$ cat config.mk
export PLATFORM = asap7
export DESIGN_NAME = gate_count_latch
export DESIGN_NICKNAME = d
export VERILOG_FILES = /design/src/rtl/gate_count_latch_pkg.sv /design/src/rtl/gate_count_latch_bcd_digit_cnt.sv /design/src/rtl/gate_count_latch.sv
export SDC_FILE = /design/constraint.sdc
export NUM_CORES = 1
export LEC_CHECK = 0
export BUFFER_PORTS_ARGS = -buffer_cell BUFx2_ASAP7_75t_R
export CORE_UTILIZATION = 55
export CORNER = BC
export DETAILED_ROUTE_END_ITERATION = 16
export MAX_ROUTING_LAYER = M5
export PLACE_DENSITY_LB_ADDON = 0.25
export SYNTH_ARGS = -nofsm -noshare
export SYNTH_HDL_FRONTEND = slang
export SYNTH_HIERARCHICAL = 1
export SYNTH_MINIMUM_KEEP_SIZE = 0
export SYNTH_SLANG_ARGS = --single-unit
$ cat constraint.sdc
# times in ps, capacitances in fF
create_clock -name CP -period 450 [get_ports CP]
set_input_delay 45 -clock CP [delete_from_list [all_inputs] [get_ports CP]]
set_output_delay 45 -clock CP [all_outputs]
set_load 1 [all_outputs]
$ cat src/rtl/gate_count_latch_pkg.sv
// Shared types and constants for the gate/count/latch stage of the frequency meter.
package gate_count_latch_pkg;

  typedef enum logic [1:0] {
    WAIT_LOW = 2'd0,
    ARMED    = 2'd1,
    COUNT    = 2'd2,
    LATCH    = 2'd3
  } gcl_state_e;

  localparam logic [3:0] BCD_MAX_DIGIT = 4'd9;

  localparam logic MODE_FREQ   = 1'b0;
  localparam logic MODE_PERIOD = 1'b1;

endpackage

$ cat src/rtl/gate_count_latch_bcd_digit_cnt.sv
// One BCD digit of the window counter; digits are chained through carry_in/carry_out.
module bcd_digit_cnt
  import gate_count_latch_pkg::*;
(
  input  logic       CP,
  input  logic       clr,
  input  logic       inc,
  input  logic       carry_in,
  output logic [3:0] q,
  output logic       carry_out,
  output logic       at_max
);

  assign at_max    = (q == BCD_MAX_DIGIT);
  // A clearing cycle must not ripple old 9s upward, so the chain is cut here.
  assign carry_out = carry_in & at_max & ~clr;

  always_ff @(posedge CP) begin
    if (clr)
      q <= {3'b000, inc & carry_in};
    else if (inc & carry_in)
      q <= at_max ? 4'd0 : q + 4'd1;
  end

endmodule

$ cat src/rtl/gate_count_latch.sv
// Gate/count/latch: BCD-counts source edges while the synchronised gate is high and latches on gate fall.
// Optional auto-range request pulses are built only with GATE_COUNT_AUTO_RANGE_EN defined.
module gate_count_latch
  import gate_count_latch_pkg::*;
#(
  parameter int DIGITS      = 4,
  parameter int SYNC_STAGES = 2
)(
  input  logic                  CP,
  input  logic                  Rst,
  input  logic                  Enable,
  input  logic                  CPx,
  input  logic                  Ref_CP,
  input  logic                  measure_mode,
  input  logic                  range_change,
  output logic [4*DIGITS-1:0]   Count_Data,
  output logic                  Data_Valid,
  output logic                  Overflow,
  output logic                  Busy,
  output logic                  range_up,
  output logic                  range_down
);

  // Synchronisers keep shifting through reset so they hold real input levels on release.
  logic [SYNC_STAGES-1:0] en_sync, cpx_sync, ref_sync, mm_sync, rc_sync;
  logic                   en_d, cpx_d, ref_d, mm_d;

  always_ff @(posedge CP) begin
    en_sync  <= {en_sync[SYNC_STAGES-2:0],  Enable};
    cpx_sync <= {cpx_sync[SYNC_STAGES-2:0], CPx};
    ref_sync <= {ref_sync[SYNC_STAGES-2:0], Ref_CP};
    mm_sync  <= {mm_sync[SYNC_STAGES-2:0],  measure_mode};
    rc_sync  <= {rc_sync[SYNC_STAGES-2:0],  range_change};
    en_d     <= en_sync[SYNC_STAGES-1];
    cpx_d    <= cpx_sync[SYNC_STAGES-1];
    ref_d    <= ref_sync[SYNC_STAGES-1];
    mm_d     <= mm_sync[SYNC_STAGES-1];
  end

  logic en_s, mm_s, rc_s, src_s, src_d;
  logic gate_rise, gate_fall, src_rise, abort;

  assign en_s      = en_sync[SYNC_STAGES-1];
  assign mm_s      = mm_sync[SYNC_STAGES-1];
  assign rc_s      = rc_sync[SYNC_STAGES-1];
  assign src_s     = (mm_s == MODE_FREQ) ? cpx_sync[SYNC_STAGES-1] : ref_sync[SYNC_STAGES-1];
  assign src_d     = (mm_s == MODE_FREQ) ? cpx_d : ref_d;
  assign src_rise  = src_s & ~src_d;
  assign gate_rise = en_s & ~en_d;
  assign gate_fall = ~en_s & en_d;
  assign abort     = (mm_s != mm_d) | ~rc_s;

  gcl_state_e state, state_nx;

  always_ff @(posedge CP) begin
    if (Rst) state <= WAIT_LOW;
    else     state <= state_nx;
  end

  // Abort wins over every transition, including a gate fall in the same cycle.
  always_comb begin
    state_nx = state;
    if (abort)
      state_nx = WAIT_LOW;
    else begin
      unique case (state)
        WAIT_LOW: if (!en_s)     state_nx = ARMED;
        ARMED:    if (gate_rise) state_nx = COUNT;
        COUNT:    if (gate_fall) state_nx = LATCH;
        LATCH:                   state_nx = ARMED;
        default:                 state_nx = WAIT_LOW;
      endcase
    end
  end

  logic win_start, cnt_edge, latch_go;

  always_comb begin
    Busy      = (state == COUNT);
    win_start = (state == ARMED) & gate_rise & ~abort & ~Rst;
    cnt_edge  = src_rise & ~abort & ~Rst & (win_start | (state == COUNT));
    latch_go  = (state == LATCH) & ~abort;
  end

  logic [DIGITS-1:0][3:0] cnt;
  logic [DIGITS:0]        carry;
  logic [DIGITS-1:0]      at_max;
  logic                   clr, inc, sat, ovf;

  assign carry[0] = 1'b1;
  assign sat      = &at_max;
  assign clr      = Rst | abort | win_start;
  // A start edge loads 1 even if the stale counter sits at all-9s.
  assign inc      = cnt_edge & (win_start | ~sat);

  for (genvar g = 0; g < DIGITS; g++) begin : g_digit
    bcd_digit_cnt u_digit (
      .CP        (CP),
      .clr       (clr),
      .inc       (inc),
      .carry_in  (carry[g]),
      .q         (cnt[g]),
      .carry_out (carry[g+1]),
      .at_max    (at_max[g])
    );
  end

  always_ff @(posedge CP) begin
    if (clr)                          ovf <= 1'b0;
    else if (cnt_edge & carry[DIGITS]) ovf <= 1'b1;
  end

  always_ff @(posedge CP) begin
    if (Rst) begin
      Count_Data <= '0;
      Overflow   <= 1'b0;
      Data_Valid <= 1'b0;
    end else begin
      Data_Valid <= latch_go;
      if (latch_go) begin
        Count_Data <= cnt;
        Overflow   <= ovf;
      end
    end
  end

`ifdef GATE_COUNT_AUTO_RANGE_EN
  always_ff @(posedge CP) begin
    if (Rst) begin
      range_up   <= 1'b0;
      range_down <= 1'b0;
    end else begin
      range_up   <= latch_go & ovf;
      range_down <= latch_go & ~ovf & (cnt[DIGITS-1] == 4'd0);
    end
  end
`else
  assign range_up   = 1'b0;
  assign range_down = 1'b0;
`endif

endmodule

==> results.tsv <==
metric	value	unit
grt-busiest-layer	M2	
grt_setup_unrepaired	false	
gr-total-overflow	0	
wl_m2	193	um
status	finished, final reports clean	
yosys_warnings	36	
cts-buffers-inserted	5	
timing.hold.worst.class	input port to flop	
firstDrtPassIters	3	
ant_nets	0	
synth_cells	246	
power	0.000272	W
synth.top_cell.area_share	0.466	
cts_sinks	51	
wl_m4	33	um
power.leakage	21.9	nW
wl	453	um
cp_slowest_cell	DFFHQNx1	
synthArstFlopShare	0	
routed-wl-m3	206	um
use_m4	0.0242	
rows	27	
gp_congestion	0.569	
cp-end-kind	flop	
max_freq	3180	MHz
path_class	flop to flop	
gr-usage-all-layers	0.0868	
cp.arrival	349	ps
cp.required	484	ps
ys_ff_latch	51	
synth.cell_area	31.9	um^2
grt_first_pass_wirelength	786	um
final_nets	286	
drive_gt1_frac	0.350	
fp.dieArea	92.4	um^2
drt_iter0_drc	28	
worstHoldStart	CPx	
pwr_density_cell	7620	mW/mm^2
io_pins	28	
dp_hpwl	325	um
die_y	9.61	um
synthTopCellsByCount	DFFHQNx1 (51), INVx1 (37), NAND2x1 (23)	
fin_crit	315	ps
timing.hold.ws	10.4	ps
tightest_slew	217	ps
clk_latency	43	ps
fin_crit_sh	0.699	
grt_pass1_vias	1872	
fp.dieW	9.61	um
vias	2039	
use_m2	0.157	
grt_start_max_net_pins	35	
htree_levels	2	
cts-root-buf	BUFx2	
crit_top_cell	AND3x2	
yosys.cell_count.top_type	DFFHQNx1	
grtUsagem3	0.118	
rrSetupSlack	135	ps
peakVddDrop	1.61	mV
core_area	55.1	um^2
worst_path_largest_cell_delay	47	ps
drv_slew	0	
wl_per_cell	1.36	um
start_kind	flop	
synth_top_area_cell	DFFHQNx1	
viasPerCell	6.10	
critical_path.startpoint	mm_sync[1]$_DFF_P_	
setup_viol	0	
r2r_start	mm_sync[1]$_DFF_P_	
diodes	0	
ys.flop_type	DFFHQNx1	
slew_headroom	0.323	
hold_viol	0	
yosysUniqueCellTypes	28	
syn_to_final_growth	11.9	%
ys_seq_area_frac	0.466	
netlist_top_cells_area	DFFHQNx1 (47%), OA211x2 (7.0%), NAND2x1 (6.3%)	
path_cells	XOR2x2 -> NOR3x1 -> NAND2x1 -> INVx1 -> AND3x2 -> AND3x2 -> AND3x2 -> AND2x2 -> AND5x1 -> AO21x1	
syn-mean-instance-area	0.130	um^2
setup_tns	0	ps
cts_tree	done	
clockBufferDepth	2	
start_util	0.579	
clk_pin_slew	33	ps
post_cts_resized	0	
drc_errors	0	
maxCapViolations	0	
finalClockSkew	4.63	ps
port_buffers	25	
path_max_fanout	16	
final_core_util	0.647	
registers in the layout, summed over array words and instances (netlist names), 2 cells and up:
signal	count
Count_Data	16
cpx_sync	2
en_sync	2
g_digit.u_digit/q	16
mm_sync	2
rc_sync	2
ref_sync	2
state	2
cells in the final DEF, fill, tap and decap left out:
| master | count |
|---|---|
| INVx3 | 5 |
| NAND2x1 | 23 |
| XOR2x2 | 1 |
| NOR3x1 | 1 |
| INVx4 | 4 |
| TIEHIx1 | 3 |
| NOR2x1 | 16 |
| OR4x1 | 6 |
| OR3x1 | 10 |
| AO21x1 | 8 |
| BUFx4f | 1 |
| AO32x1 | 1 |
| BUFx12 | 1 |
| AND4x2 | 4 |
| AND2x2 | 6 |
| TIELOx1 | 2 |
| OA211x2 | 19 |
| INVx2 | 8 |
| XNOR2x2 | 4 |
| AND5x1 | 8 |
| OA21x2 | 6 |
| INVx1 | 37 |
| AND3x1 | 11 |
| BUFx2 | 35 |
| AND4x1 | 5 |
| AND3x2 | 4 |
| DFFHQNx1 | 51 |
final timing paths:
kind / end / depth (start not counted)
max: g_digit[3].u_digit/q[2]$_SDFFE_PP0P_ / 10
min: cpx_sync[0]$_DFF_P_ / 2
max reg2reg: g_digit[3].u_digit/q[2]$_SDFFE_PP0P_ / 10
min reg2reg: cpx_sync[1]$_DFF_P_ / 1
metal layers:
metal | share of wire | up-vias
M2 | 0.43 | 1054
M5 | 0.042 | 0
M1 | - | 871
M4 | 0.073 | 19
M7 | 0 | -
M6 | 0 | 0
M3 | 0.45 | 95
metrics by stage:
step / setup WS [ps] / area [um^2] / instances
finish: 135 / 35.7 / 334
global route: 124 / 35.7 / 334
CTS: 136 / 35.7 / 334
detailed placement: 135 / 34.5 / 321
global placement: 141 / 34.5 / 321
floorplan: 154 / 32.0 / 249
area by class of cell:
type                    count  area [um^2]
flip-flops and latches     51         14.9
well taps                  54         1.57
tie cells                   5        0.219
fillers                   283         19.4
clock buffers               7        0.714
clock inverters             1       0.0729
multi-input cells         133         13.3
inverters                  53         2.73
repair buffers             30         2.19
where the power goes:
part	switching, W	leakage, nW	internal [W]
clock	0.0000545	0.582	0.0000370
combinational	0.00000525	13.1	0.00000352
sequential	0.00000117	8.22	0.000170
repair_timing:
item | in CTS | in global routing
setup endpoints to repair | 0 | 0
hold buffers | 5 | 0
setup buffers | 0 | 0
endpoints found under the hold margin | 5 | 0
kinds of logic after synthesis:
kind of cell	after synthesis	share of synthesized area
AND/OR/NAND/NOR	94	0.278
buffers and inverters	60	0.113
flip-flops	51	0.466
AO/OA/AOI/OAI	34	0.114
XOR/XNOR	5	0.0251
other	2	0.00274
worst max-delay path, delay by kind of cell, from the launching register on:
kind / cells / cell delay (ps)
compound gates: 1 / 12
flops: 1 / 47
xor+xnor: 1 / 26
buf+inv: 1 / 29
simple gates: 7 / 189
(Power assumes the default switching activity.)
